[config.mk]
export PLATFORM = ihp-sg13g2
export DESIGN_NAME = mul4_seq_ctrl
export DESIGN_NICKNAME = d
export VERILOG_FILES = /design/src/rtl/mul4_pkg.sv /design/src/rtl/add_sub.sv /design/src/rtl/mul4_seq_ctrl.sv
export SDC_FILE = /design/constraint.sdc
export NUM_CORES = 1
export LEC_CHECK = 0
export BUFFER_PORTS_ARGS = -buffer_cell sg13g2_buf_2
export CELL_PAD_IN_SITES_DETAIL_PLACEMENT = 1
export CELL_PAD_IN_SITES_GLOBAL_PLACEMENT = 1
export CORE_MARGIN = 24
export CORE_UTILIZATION = 30
export CTS_CLUSTER_SIZE = 6
export DETAILED_ROUTE_END_ITERATION = 6
export PLACE_DENSITY = 0.62
export SYNTH_ARGS = -nofsm -noshare
export SYNTH_HDL_FRONTEND = slang
export SYNTH_SLANG_ARGS = --single-unit
[constraint.sdc]
create_clock -name clk -period 1.5 [get_ports clk]
set_clock_uncertainty 0.05 [all_clocks]
set_input_delay 0.3 -clock clk [delete_from_list [all_inputs] [get_ports clk]]
set_output_delay 0.3 -clock clk [all_outputs]
set_load 0.05 [all_outputs]
[src/rtl/mul4_pkg.sv]
// Shared types and sizes for the 4x4 sequential shift-add multiplier.
package mul4_pkg;

  localparam int unsigned WIDTH  = 4;
  localparam int unsigned CNT_W  = 3;
  localparam int unsigned PROD_W = 8;

  typedef enum logic [1:0] {
    IDLE,
    CALC,
    DONE
  } state_e;

endpackage

[src/rtl/add_sub.sv]
// 4-bit adder/subtractor: S=0 gives a+b, S=1 gives a-b, as a 5-bit result.
module add_sub (
  input  logic [3:0] a,
  input  logic [3:0] b,
  input  logic       S,
  output logic [4:0] sum,
  output logic       cout
);

  always_comb begin
    sum = S ? ({1'b0, a} - {1'b0, b}) : ({1'b0, a} + {1'b0, b});
  end

  assign cout = sum[4];

endmodule

[src/rtl/mul4_seq_ctrl.sv]
// Sequential 4x4 unsigned shift-add multiplier: four CALC cycles per product.
// Define ZERO_SKIP_EN to send zero-operand starts straight to DONE.
module mul4_seq_ctrl #(
  parameter int unsigned WIDTH = 4
) (
  input  logic                 clk,
  input  logic                 rst,
  input  logic                 start,
  input  logic [WIDTH-1:0]     a,
  input  logic [WIDTH-1:0]     b,
  output logic                 busy,
  output logic                 done,
  output logic [2*WIDTH-1:0]   product
);
  import mul4_pkg::*;

  state_e             state_q, state_d;
  logic [WIDTH-1:0]   m_q, m_d;
  logic [WIDTH-1:0]   q_q, q_d;
  logic [WIDTH-1:0]   acc_q, acc_d;
  logic [CNT_W-1:0]   cnt_q, cnt_d;
  logic [PROD_W-1:0]  prod_q, prod_d;
  logic [WIDTH:0]     sum;
  logic [WIDTH:0]     s5;
  logic               unused_cout;
  logic               zero_op;
  logic               accept;
  logic               last_calc;

`ifdef ZERO_SKIP_EN
  assign zero_op = (a == '0) || (b == '0);
`else
  assign zero_op = 1'b0;
`endif

  assign accept    = start && (state_q == IDLE || state_q == DONE);
  assign last_calc = (state_q == CALC) && (cnt_q == CNT_W'(WIDTH - 1));

  add_sub u_add_sub (
    .a    (acc_q),
    .b    (m_q),
    .S    (1'b0),
    .sum  (sum),
    .cout (unused_cout)
  );

  assign s5 = q_q[0] ? sum : {1'b0, acc_q};

  always_ff @(posedge clk or posedge rst) begin
    if (rst) begin
      state_q <= IDLE;
    end else begin
      state_q <= state_d;
    end
  end

  always_comb begin
    state_d = state_q;
    unique case (state_q)
      IDLE, DONE: begin
        if (start) state_d = zero_op ? DONE : CALC;
        else       state_d = IDLE;
      end
      CALC: begin
        if (last_calc) state_d = DONE;
      end
      default: state_d = IDLE;
    endcase
  end

  always_comb begin
    busy = (state_q == CALC);
    done = (state_q == DONE);
  end

  // Datapath: {acc,q} shifts right one place per CALC edge with the adder carry in.
  always_comb begin
    m_d    = m_q;
    q_d    = q_q;
    acc_d  = acc_q;
    cnt_d  = cnt_q;
    prod_d = prod_q;
    if (accept) begin
      m_d   = a;
      q_d   = b;
      acc_d = '0;
      cnt_d = '0;
      if (zero_op) prod_d = '0;
    end else if (state_q == CALC) begin
      acc_d = s5[WIDTH:1];
      q_d   = {s5[0], q_q[WIDTH-1:1]};
      cnt_d = cnt_q + 1'b1;
      if (last_calc) prod_d = {s5, q_q[WIDTH-1:1]};
    end
  end

  always_ff @(posedge clk or posedge rst) begin
    if (rst) begin
      m_q    <= '0;
      q_q    <= '0;
      acc_q  <= '0;
      cnt_q  <= '0;
      prod_q <= '0;
    end else begin
      m_q    <= m_d;
      q_q    <= q_d;
      acc_q  <= acc_d;
      cnt_q  <= cnt_d;
      prod_q <= prod_d;
    end
  end

  assign product = prod_q;

endmodule

==> results of run 1 <==
## cell families after synthesis
logic type,Yosys count
AO/OA/AOI/OAI,24
XOR/XNOR,6
AND/OR/NAND/NOR,64
buffers and inverters,11
flip-flops,25
multiplexers,6
## cell usage after synthesis
master / instances / share of area, %
inv_4: 1 / 0.48
nand2_1: 26 / 8.2
inv_2: 1 / 0.32
buf_1: 3 / 0.95
and2_1: 4 / 1.6
a22oi_1: 4 / 1.9
mux2_1: 6 / 4.8
nand4_1: 7 / 3.3
nand3_1: 5 / 2.0
a21o_1: 2 / 1.1
xor2_1: 2 / 1.3
or3_1: 1 / 0.56
nor2_1: 12 / 3.8
nor3_1: 1 / 0.40
nor2b_1: 2 / 0.79
dfrbpq_1: 25 / 54
xnor2_1: 4 / 2.5
buf_8: 1 / 1.0
a221oi_1: 2 / 1.3
nand2b_2: 1 / 0.63
or2_1: 2 / 0.79
a21oi_1: 7 / 2.8
inv_1: 5 / 1.2
nand2b_1: 3 / 1.2
o21ai_1: 9 / 3.6
## placed cells by master, fill, tap and decap left out
cell,Yosys,routed
a21o_1,2,2
a21oi_1,7,7
a221oi_1,2,2
a22oi_1,4,4
and2_1,4,4
buf_1,3,7
buf_2,0,21
buf_4,0,5
dfrbpq_1,25,25
inv_1,5,8
inv_2,1,1
inv_4,1,1
mux2_1,6,6
nand2_1,26,26
nand2b_1,3,3
nand2b_2,1,1
nand3_1,5,5
nand4_1,7,7
nor2_1,12,12
nor2b_1,2,2
nor3_1,1,1
o21ai_1,9,9
or2_1,2,2
or3_1,1,1
xnor2_1,4,4
xor2_1,2,2
## layout make-up
class	count	share of cell area, %
clock buffers	5	2.82
clock inverters	3	0.635
inverters	7	1.76
multi-input cells	100	37.8
flip-flops and latches	25	47.6
repair buffers	28	9.38
## flip-flops by register name, summed over array words and instances (netlist names)
name and cells:
product 8, q_q 4, m_q 4, state_q 2, acc_q 4, cnt_q 3
## path summary, 6_finish.rpt
| check | depth (start not counted) | startpoint | to | slack (ns) |
|---|---|---|---|---|
| min in group asynchronous | 2 | rst | product[2] | 0.40 |
| max reg2reg | 6 | state_q[1] | product[0] | 0.26 |
| min reg2reg | 2 | q_q[2] | q_q[2] | 0.25 |
| max in group asynchronous | 3 | rst | product[6] | 0.70 |
| min | 3 | a[2] | m_q[2] | 0.21 |
| max | 6 | state_q[1] | product[0] | 0.26 |
## power groups by stage
stage | Sequential (mW) | Clock (mW) | Combinational [mW]
2_1_floorplan | 1.59 | 0 | 0.612
3_3_place_gp | 1.48 | 0 | 0.985
3_5_place_dp | 1.49 | 0 | 1.00
4_1_cts | 1.47 | 0.294 | 1.02
5_1_grt | 1.50 | 0.319 | 1.11
6_report | 1.47 | 0.281 | 0.994
## per-layer routing
layer	share of wire (%)	vias up
Metal4	2.4	0
Metal2	54	459
Metal3	44	18
Metal1	-	549
Metal5	0	-
## worst min-delay path: cells and delay by family
kind | cells | cell delay, ns
AND/OR/NAND/NOR | 1 | 0.03
buffers and inverters | 1 | 0.06
AO/OA/AOI/OAI | 1 | 0.04
==> impl_metrics.env, run 1 <==
export IMPL_status="finished, final reports clean"
export IMPL_stdcell_area_mm2=0.00257
export IMPL_fmax_mhz=809
export IMPL_initial_core_util_pct=31.7
export IMPL_grt_util_metal3_pct=6.05
export IMPL_cp_slowest_stage_delay_ns=0.19
export IMPL_die_w_um=135
export IMPL_route_metal3_wl_mm=1.97
export IMPL_drt_wl_total_mm=4.49
export IMPL_synthMuxAreaShare_pct=4.76
export IMPL_antenna_found_initial=0
export IMPL_final_nets=178
export IMPL_totalPowerFinal_mw=2.74
export IMPL_cp_required_ns=1.53
export IMPL_clk_pin_slew_ns=0.05
export IMPL_synth_compound_area_share_pct=10.6
export IMPL_relSlewSlack_pct=86.7
export IMPL_gp_congestion=0.469
export IMPL_nWellTaps=0
export IMPL_cp_start_kind="flop"
export IMPL_ys_ff_latch=25
export IMPL_cts_hold_buf=0
export IMPL_netlist_area_mm2=0.00229
export IMPL_power_switching_mw=0.932
export IMPL_multi_input_area_um2=973
export IMPL_tightest_slew_ns=0.333
export IMPL_yosys_area_share_xor_xnor_pct=3.81
export IMPL_vias_per_cell=6.11
export IMPL_area_growth_pct=12.5
export IMPL_grt_use_metal2_pct=8.46
export IMPL_wl_metal2_mm=2.41
export IMPL_maxSlewViolCount=0
export IMPL_power_density_mw_per_mm2=1070
export IMPL_endpoint_kind="flop"
export IMPL_clk_latency_ns=0.19
export IMPL_p_clk_share_pct=10.3
export IMPL_min_path_type="input port to flop"
export IMPL_io_buffers=20
export IMPL_clock_sinks=25
export IMPL_dieArea_mm2=0.0183
export IMPL_cts_setup_buffers=0
export IMPL_setup_violations=0
export IMPL_crit_chain="nand2b_2 > inv_4 > nand4_1 > inv_2 > buf_1 > mux2_1"
export IMPL_place_area_mm2=0.00248
export IMPL_cts_root_buf="buf_4"
export IMPL_drt_iter0_drc=61
export IMPL_sw_frac_of_total_pct=34.0
export IMPL_finalHoldViolCount=0
export IMPL_rows=22
export IMPL_diodes=0
export IMPL_routed_wl_metal4_um=107
export IMPL_path_delay_family="buffers and inverters"
export IMPL_tritoncts="done"
export IMPL_busiest_layer="Metal2"
export IMPL_clock_path_buffers=2
export IMPL_final_cells=168
export IMPL_syn_nets=147
export IMPL_synth_avg_cell_area_um2=16.8
export IMPL_overflow=0
export IMPL_dr_pass1_iters=4
export IMPL_dp_cells=160
export IMPL_fin_crit_ns=1.24
export IMPL_cts_resized_gates=0
export IMPL_ir_worst_vdd_mv=5.78
export IMPL_fanout_violations=0
export IMPL_yosysWarnings=1
export IMPL_wl_per_cell_um=26.7
export IMPL_register_area_mm2=0.00122
export IMPL_synth_comb_area_leader="simple AND/OR/NAND/NOR gates"
export IMPL_worstPathMaxFanout=8
export IMPL_htree_num_levels=2
export IMPL_synthDistinctLibCells=25
export IMPL_antenna_left=0
export IMPL_grt_pass1_vias=1104
export IMPL_synth_simple_gate_area_share_pct=23.3
export IMPL_ios=21
export IMPL_hpwl_mm=3.56
export IMPL_setup_ws_ns=0.264
export IMPL_slowest_stage="dfrbpq_1"
export IMPL_fillers=538
export IMPL_cap_violations=0
export IMPL_ys_seq_area_share_pct=53.5
export IMPL_p_leak_nw=282
export IMPL_grt_pass1_wl_mm=7.04
export IMPL_p_seq_share_pct=53.5
export IMPL_comb_power_share_pct=36.3
export IMPL_pre_cts_slack_ns=0.265
export IMPL_rsz0062_at_grt="false"
export IMPL_post_route_util_pct=35.6
export IMPL_netlist_instances=136
export IMPL_die_h_um=135
export IMPL_vias=1026
export IMPL_core_area_mm2=0.00722
export IMPL_finalCritPeriodShare_pct=82.4
export IMPL_grtUsagemetal4_pct=0
export IMPL_grt_max_degree=9
export IMPL_power_internal_mw=1.81
export IMPL_final_layout_size_suffix_gt1_share_pct=17.3
export IMPL_cp_arrival_ns=1.27
export IMPL_track_usage_pct=3.56
export IMPL_whs_ns=0.210
export IMPL_cts_buffers=5
export IMPL_critical_path_class="flop to flop"
export IMPL_tns_ns=0
export IMPL_route_detailed_drc=0
export IMPL_critPathBufInv=3
Note: power is estimated with default switching activity, not from simulation.
==> run 2: changes to the inputs <==
Settings changed: PLACE_DENSITY 0.62 to 0.64.
Clock period 1.5 ns to 1.1 ns, I/O delays scaled along.
==> impl_metrics.env, run 2 (same netlist as run 1, synthesis figures left out) <==
export IMPL_wl_per_cell_um=26.7
export IMPL_relSlewSlack_pct=90.7
export IMPL_largest_reg_flops=8
export IMPL_power_density_mw_per_mm2=1440
export IMPL_post_route_util_pct=38.1
export IMPL_vias=1099
export IMPL_gp_congestion=0.480
export IMPL_totalPowerFinal_mw=3.96
export IMPL_layout_commonest_cell="nand2_1"
export IMPL_place_area_mm2=0.00262
export IMPL_cp_slowest_stage_delay_ns=0.25
export IMPL_final_nets=195
export IMPL_cp_required_ns=1.13
export IMPL_stdcell_area_mm2=0.00275
export IMPL_endpoint_kind="flop"
export IMPL_area_growth_pct=20.4
export IMPL_diodes=0
export IMPL_dieArea_mm2=0.0183
export IMPL_antenna_found_initial=0
export IMPL_worstPathMaxFanout=4
export IMPL_path_delay_family="compound AO/OA/AOI/OAI gates"
export IMPL_fanout_violations=0
export IMPL_die_h_um=135
export IMPL_layout_common_cells="nand2_1, dfrbpq_1, buf_2, buf_1, nor2_1"
export IMPL_grt_pass1_vias=1209
export IMPL_cp_arrival_ns=1.14
export IMPL_nWellTaps=0
export IMPL_grt_max_degree=9
export IMPL_ir_worst_vdd_mv=5.32
export IMPL_crit_start="m_q[0]"
export IMPL_cts_root_buf="buf_4"
export IMPL_tritoncts="done"
export IMPL_critical_path_class="flop to flop"
export IMPL_rows=22
export IMPL_critPathBufInv=0
export IMPL_cts_buffers=5
export IMPL_cap_violations=0
export IMPL_ios=21
export IMPL_setup_ws_ns=-0.00805
export IMPL_p_leak_nw=273
export IMPL_vias_per_cell=5.94
export IMPL_htree_num_levels=2
export IMPL_rsz0062_at_grt="true"
export IMPL_r2r_start="m_q[0]"
export IMPL_clock_path_buffers=2
export IMPL_grt_pass1_wl_mm=8.01
export IMPL_io_buffers=20
export IMPL_clock_sinks=25
export IMPL_cp_start_kind="flop"
export IMPL_antenna_left=0
export IMPL_die_w_um=135
export IMPL_cts_hold_buf=0
export IMPL_finalCritPeriodShare_pct=101
export IMPL_setup_violations=2
export IMPL_hpwl_mm=3.91
export IMPL_hold_start="a[2]"
export IMPL_status="finished with violations"
export IMPL_initial_core_util_pct=31.7
export IMPL_drt_iter0_drc=33
export IMPL_fmax_mhz=902
export IMPL_fin_crit_ns=1.11
export IMPL_drt_wl_total_mm=4.95
export IMPL_route_detailed_drc=0
export IMPL_overflow=0
export IMPL_track_usage_pct=3.95
export IMPL_final_layout_size_suffix_gt1_share_pct=18.9
export IMPL_crit_chain="a21oi_1 > nor3_1 > a221oi_1 > nand4_1 > nand3_1"
export IMPL_failed_checks="negative setup slack"
export IMPL_clk_pin_slew_ns=0.05
export IMPL_core_area_mm2=0.00722
export IMPL_tightest_slew_ns=0.232
export IMPL_finalHoldViolCount=0
export IMPL_tns_ns=-0.0110
export IMPL_clk_latency_ns=0.20
export IMPL_fillers=534
export IMPL_min_path_type="input port to flop"
export IMPL_slowest_stage="a221oi_1"
export IMPL_maxSlewViolCount=0
export IMPL_dr_pass1_iters=4
run 2: cell types whose count changed in the layout (fill, tap and decap cells not counted):
cell      change
buf_1        +14
buf_8         +3
dfrbpq_2      +2
a21oi_1       -1
a21oi_2       +1
dfrbpq_1      -2
run 2: repair_timing:
item	4_1_cts	5_1_grt
setup buffers	0	3
pin swaps	3	7
setup endpoints to repair	4	7
gates resized for setup	5	2
hold endpoints to repair	0	0
run 2: final cells by class:
cell class	count	area [um^2]	area share (%)
timing repair buffer	45	414	15.0
clock buffer	5	72.6	2.64
sequential	25	1230	44.6
multi-input combinational	100	978	35.5
inverter	7	45.4	1.65
clock inverter	3	16.3	0.593
run 2: final timing paths:
kind | end | depth (start not counted) | slack, ns
worst max-delay path | product[6] | 5 | -0.008
worst min-delay path | m_q[2] | 3 | 0.13
worst max register to register | product[6] | 5 | -0.008
worst min register to register | product[4] | 2 | 0.26
max in group asynchronous | q_q[1] | 3 | 0.52
min in group asynchronous | m_q[0] | 3 | 0.41
run 2: through the flow:
step / worst slack (ns) / cells / hold slack, ns
2_1_floorplan: 0.0242 / 136 / 0.226
3_3_place_gp: 0.0306 / 174 / 0.242
3_5_place_dp: -0.0170 / 174 / 0.249
4_1_cts: 0.00170 / 182 / 0.121
5_1_grt: -0.0873 / 185 / 0.120
6_report: -0.00805 / 185 / 0.127
run 2: worst reg2reg max path: stages, from the launching register on:
cell,delay [ns]
dfrbpq_2,0.20
a21oi_1,0.16
nor3_1,0.10
a221oi_1,0.25
nand4_1,0.18
nand3_1,0.06
run 2: power breakdown:
group,switching [mW],internal (mW)
Sequential,0.172,1.80
Combinational,0.965,0.638
Clock,0.214,0.177
Total,1.35,2.61
run 2: layer usage:
| metal | up-vias | wire length (um) | GRT usage, % |
|---|---|---|---|
| Metal3 | 14 | 2230 | 6.40 |
| Metal2 | 502 | 2680 | 9.76 |
| Metal5 | - | 0 | 0 |
| Metal4 | 0 | 29 | 0 |
| Metal1 | 583 | - | - |
==> run 3: changes to the inputs <==
Settings changed: PLACE_DENSITY 0.64 to 0.58.
==> impl_metrics.env, run 3 (same netlist as run 1, synthesis figures left out) <==
export IMPL_die_w_um=135
export IMPL_finalHoldViolCount=0
export IMPL_gp_congestion=0.464
export IMPL_final_nets=197
export IMPL_comb_power_share_pct=40.1
export IMPL_diodes=0
export IMPL_crit_chain="nand3_1 > a221oi_1 > or3_1 > nand4_1 > nand3_1"
export IMPL_clk_pin_slew_ns=0.05
export IMPL_power_internal_mw=2.61
export IMPL_overflow=0
export IMPL_antenna_left=0
export IMPL_relSlewSlack_pct=91.3
export IMPL_tritoncts="done"
export IMPL_layout_common_cells="nand2_1, dfrbpq_1, buf_2, buf_1, nor2_1"
export IMPL_layout_commonest_cell="nand2_1"
export IMPL_status="finished with violations"
export IMPL_fillers=524
export IMPL_tightest_slew_ns=0.219
export IMPL_sw_frac_of_total_pct=33.7
export IMPL_critPathBufInv=0
export IMPL_ios=21
export IMPL_min_path_type="input port to flop"
export IMPL_grt_pass1_vias=1202
export IMPL_holdPathStages=3
export IMPL_vias=1072
export IMPL_area_growth_pct=22.3
export IMPL_grt_pass1_wl_mm=7.64
export IMPL_worstPathMaxFanout=3
export IMPL_dieArea_mm2=0.0183
export IMPL_maxSlewViolCount=0
export IMPL_cts_root_buf="buf_4"
export IMPL_pre_cts_slack_ns=0.0139
export IMPL_critical_path_class="flop to flop"
export IMPL_drt_iter0_drc=59
export IMPL_drt_wl_total_mm=4.73
export IMPL_antenna_found_initial=0
export IMPL_failed_checks="negative setup slack"
export IMPL_hold_path_end="m_q[2]"
export IMPL_power_switching_mw=1.33
export IMPL_cp_slowest_stage_delay_ns=0.25
export IMPL_grt_max_degree=9
export IMPL_nWellTaps=0
export IMPL_hpwl_mm=3.79
export IMPL_ir_worst_vdd_mv=6.78
export IMPL_endpoint_kind="flop"
export IMPL_rr_worst_depth=5
export IMPL_tns_ns=-0.0234
export IMPL_vias_per_cell=5.73
export IMPL_dr_pass1_iters=4
export IMPL_cts_buffers=5
export IMPL_p_seq_share_pct=50.2
export IMPL_wl_per_cell_um=25.3
export IMPL_p_leak_nw=273
export IMPL_finalCritPeriodShare_pct=102
export IMPL_largest_reg_flops=8
export IMPL_whs_ns=0.126
export IMPL_rsz0062_at_grt="true"
export IMPL_hold_start="a[2]"
export IMPL_final_layout_size_suffix_gt1_share_pct=21.4
export IMPL_fin_crit_ns=1.12
export IMPL_path_delay_family="simple AND/OR/NAND/NOR gates"
export IMPL_clock_path_buffers=2
export IMPL_power_density_mw_per_mm2=1410
export IMPL_initial_core_util_pct=31.7
export IMPL_setup_violations=2
export IMPL_r2r_start="m_q[0]"
export IMPL_cp_arrival_ns=1.14
export IMPL_fanout_violations=0
export IMPL_crit_top_cell="nand3_1"
export IMPL_cp_required_ns=1.12
export IMPL_track_usage_pct=3.78
export IMPL_die_h_um=135
export IMPL_slowest_stage="a221oi_1"
export IMPL_io_buffers=20
export IMPL_clk_latency_ns=0.20
export IMPL_rows=22
export IMPL_cts_hold_buf=0
export IMPL_route_detailed_drc=0
export IMPL_core_area_mm2=0.00722
export IMPL_p_clk_share_pct=9.7
export IMPL_r2r_end="product[6]"
export IMPL_cp_start_kind="flop"
export IMPL_clock_sinks=25
export IMPL_ff2ff_setup_slack_ns=-0.02
export IMPL_setup_ws_ns=-0.0198
export IMPL_fmax_mhz=893
export IMPL_htree_num_levels=2
export IMPL_cap_violations=0
==> run 3: changes by cell type in the layout (fill, tap and decap cells not counted) <==
cell,delta
buf_1,-1
a21oi_2,+1
nor2_2,+1
buf_8,+1
buf_2,+2
nor2_1,-1
a21oi_1,-1
==> run 3: what timing repair did <==
action                                  in CTS  in global routing
endpoints found under the setup margin       4                  6
setup buffers                                0                  3
cloned                                       0                  0
gates resized for setup                      4                  4
pin swaps                                    1                  8
==> run 3: worst max-delay path by stage <==
stage          startpoint    endpoint  slack, ns  depth (start not counted)
6_report           m_q[0]  product[6]      -0.02                          5
5_1_grt            m_q[0]  product[6]      -0.10                          5
4_1_cts            m_q[1]  product[6]      0.003                          5
3_5_place_dp       m_q[1]  product[6]       0.01                          5
3_3_place_gp   state_q[1]    acc_q[2]       0.03                          7
2_1_floorplan  state_q[1]  product[0]       0.02                          6
==> run 3: stage by stage <==
| step | utilization (%) | instance area [um^2] | instances | power, mW |
|---|---|---|---|---|
| floorplan | - | 2290 | 136 | 3.00 |
| global placement | 36.7 | 2650 | 176 | 3.49 |
| detailed placement | 36.7 | 2650 | 176 | 3.52 |
| CTS | 38.2 | 2760 | 184 | 3.96 |
| global route | 38.7 | 2800 | 187 | 4.21 |
| finish | 38.7 | 2800 | 187 | 3.94 |
==> run 3: layout make-up <==
cell class | instances | area (um^2) | share of cell area [%]
multi-input cells | 100 | 987 | 35.3
repair buffers | 47 | 448 | 16.0
clock inverters | 3 | 16.3 | 0.584
flip-flops and latches | 25 | 1230 | 43.9
clock buffers | 5 | 72.6 | 2.59
inverters | 7 | 45.4 | 1.62
==> run 3: power by group through the flow <==
stage | logic (mW) | clock network [mW] | registers (mW)
2_1_floorplan | 0.835 | 0 | 2.16
3_3_place_gp | 1.50 | 0 | 1.98
3_5_place_dp | 1.53 | 0 | 2.00
4_1_cts | 1.58 | 0.400 | 1.98
5_1_grt | 1.76 | 0.427 | 2.02
6_report | 1.58 | 0.382 | 1.98
==> run 3: layer usage <==
metal / routed length (um) / up-vias / track usage, %
Metal5: 0 / - / 0
Metal4: 80 / 0 / 0.153
Metal3: 1990 / 12 / 5.91
Metal2: 2660 / 473 / 9.48
Metal1: - / 587 / -
==> run 3: tightest hold or removal path: cells and delay by family <==
family,cells,cell delay [ns]
buffers and inverters,1,0.06
AND/OR/NAND/NOR,1,0.03
AO/OA/AOI/OAI,1,0.04
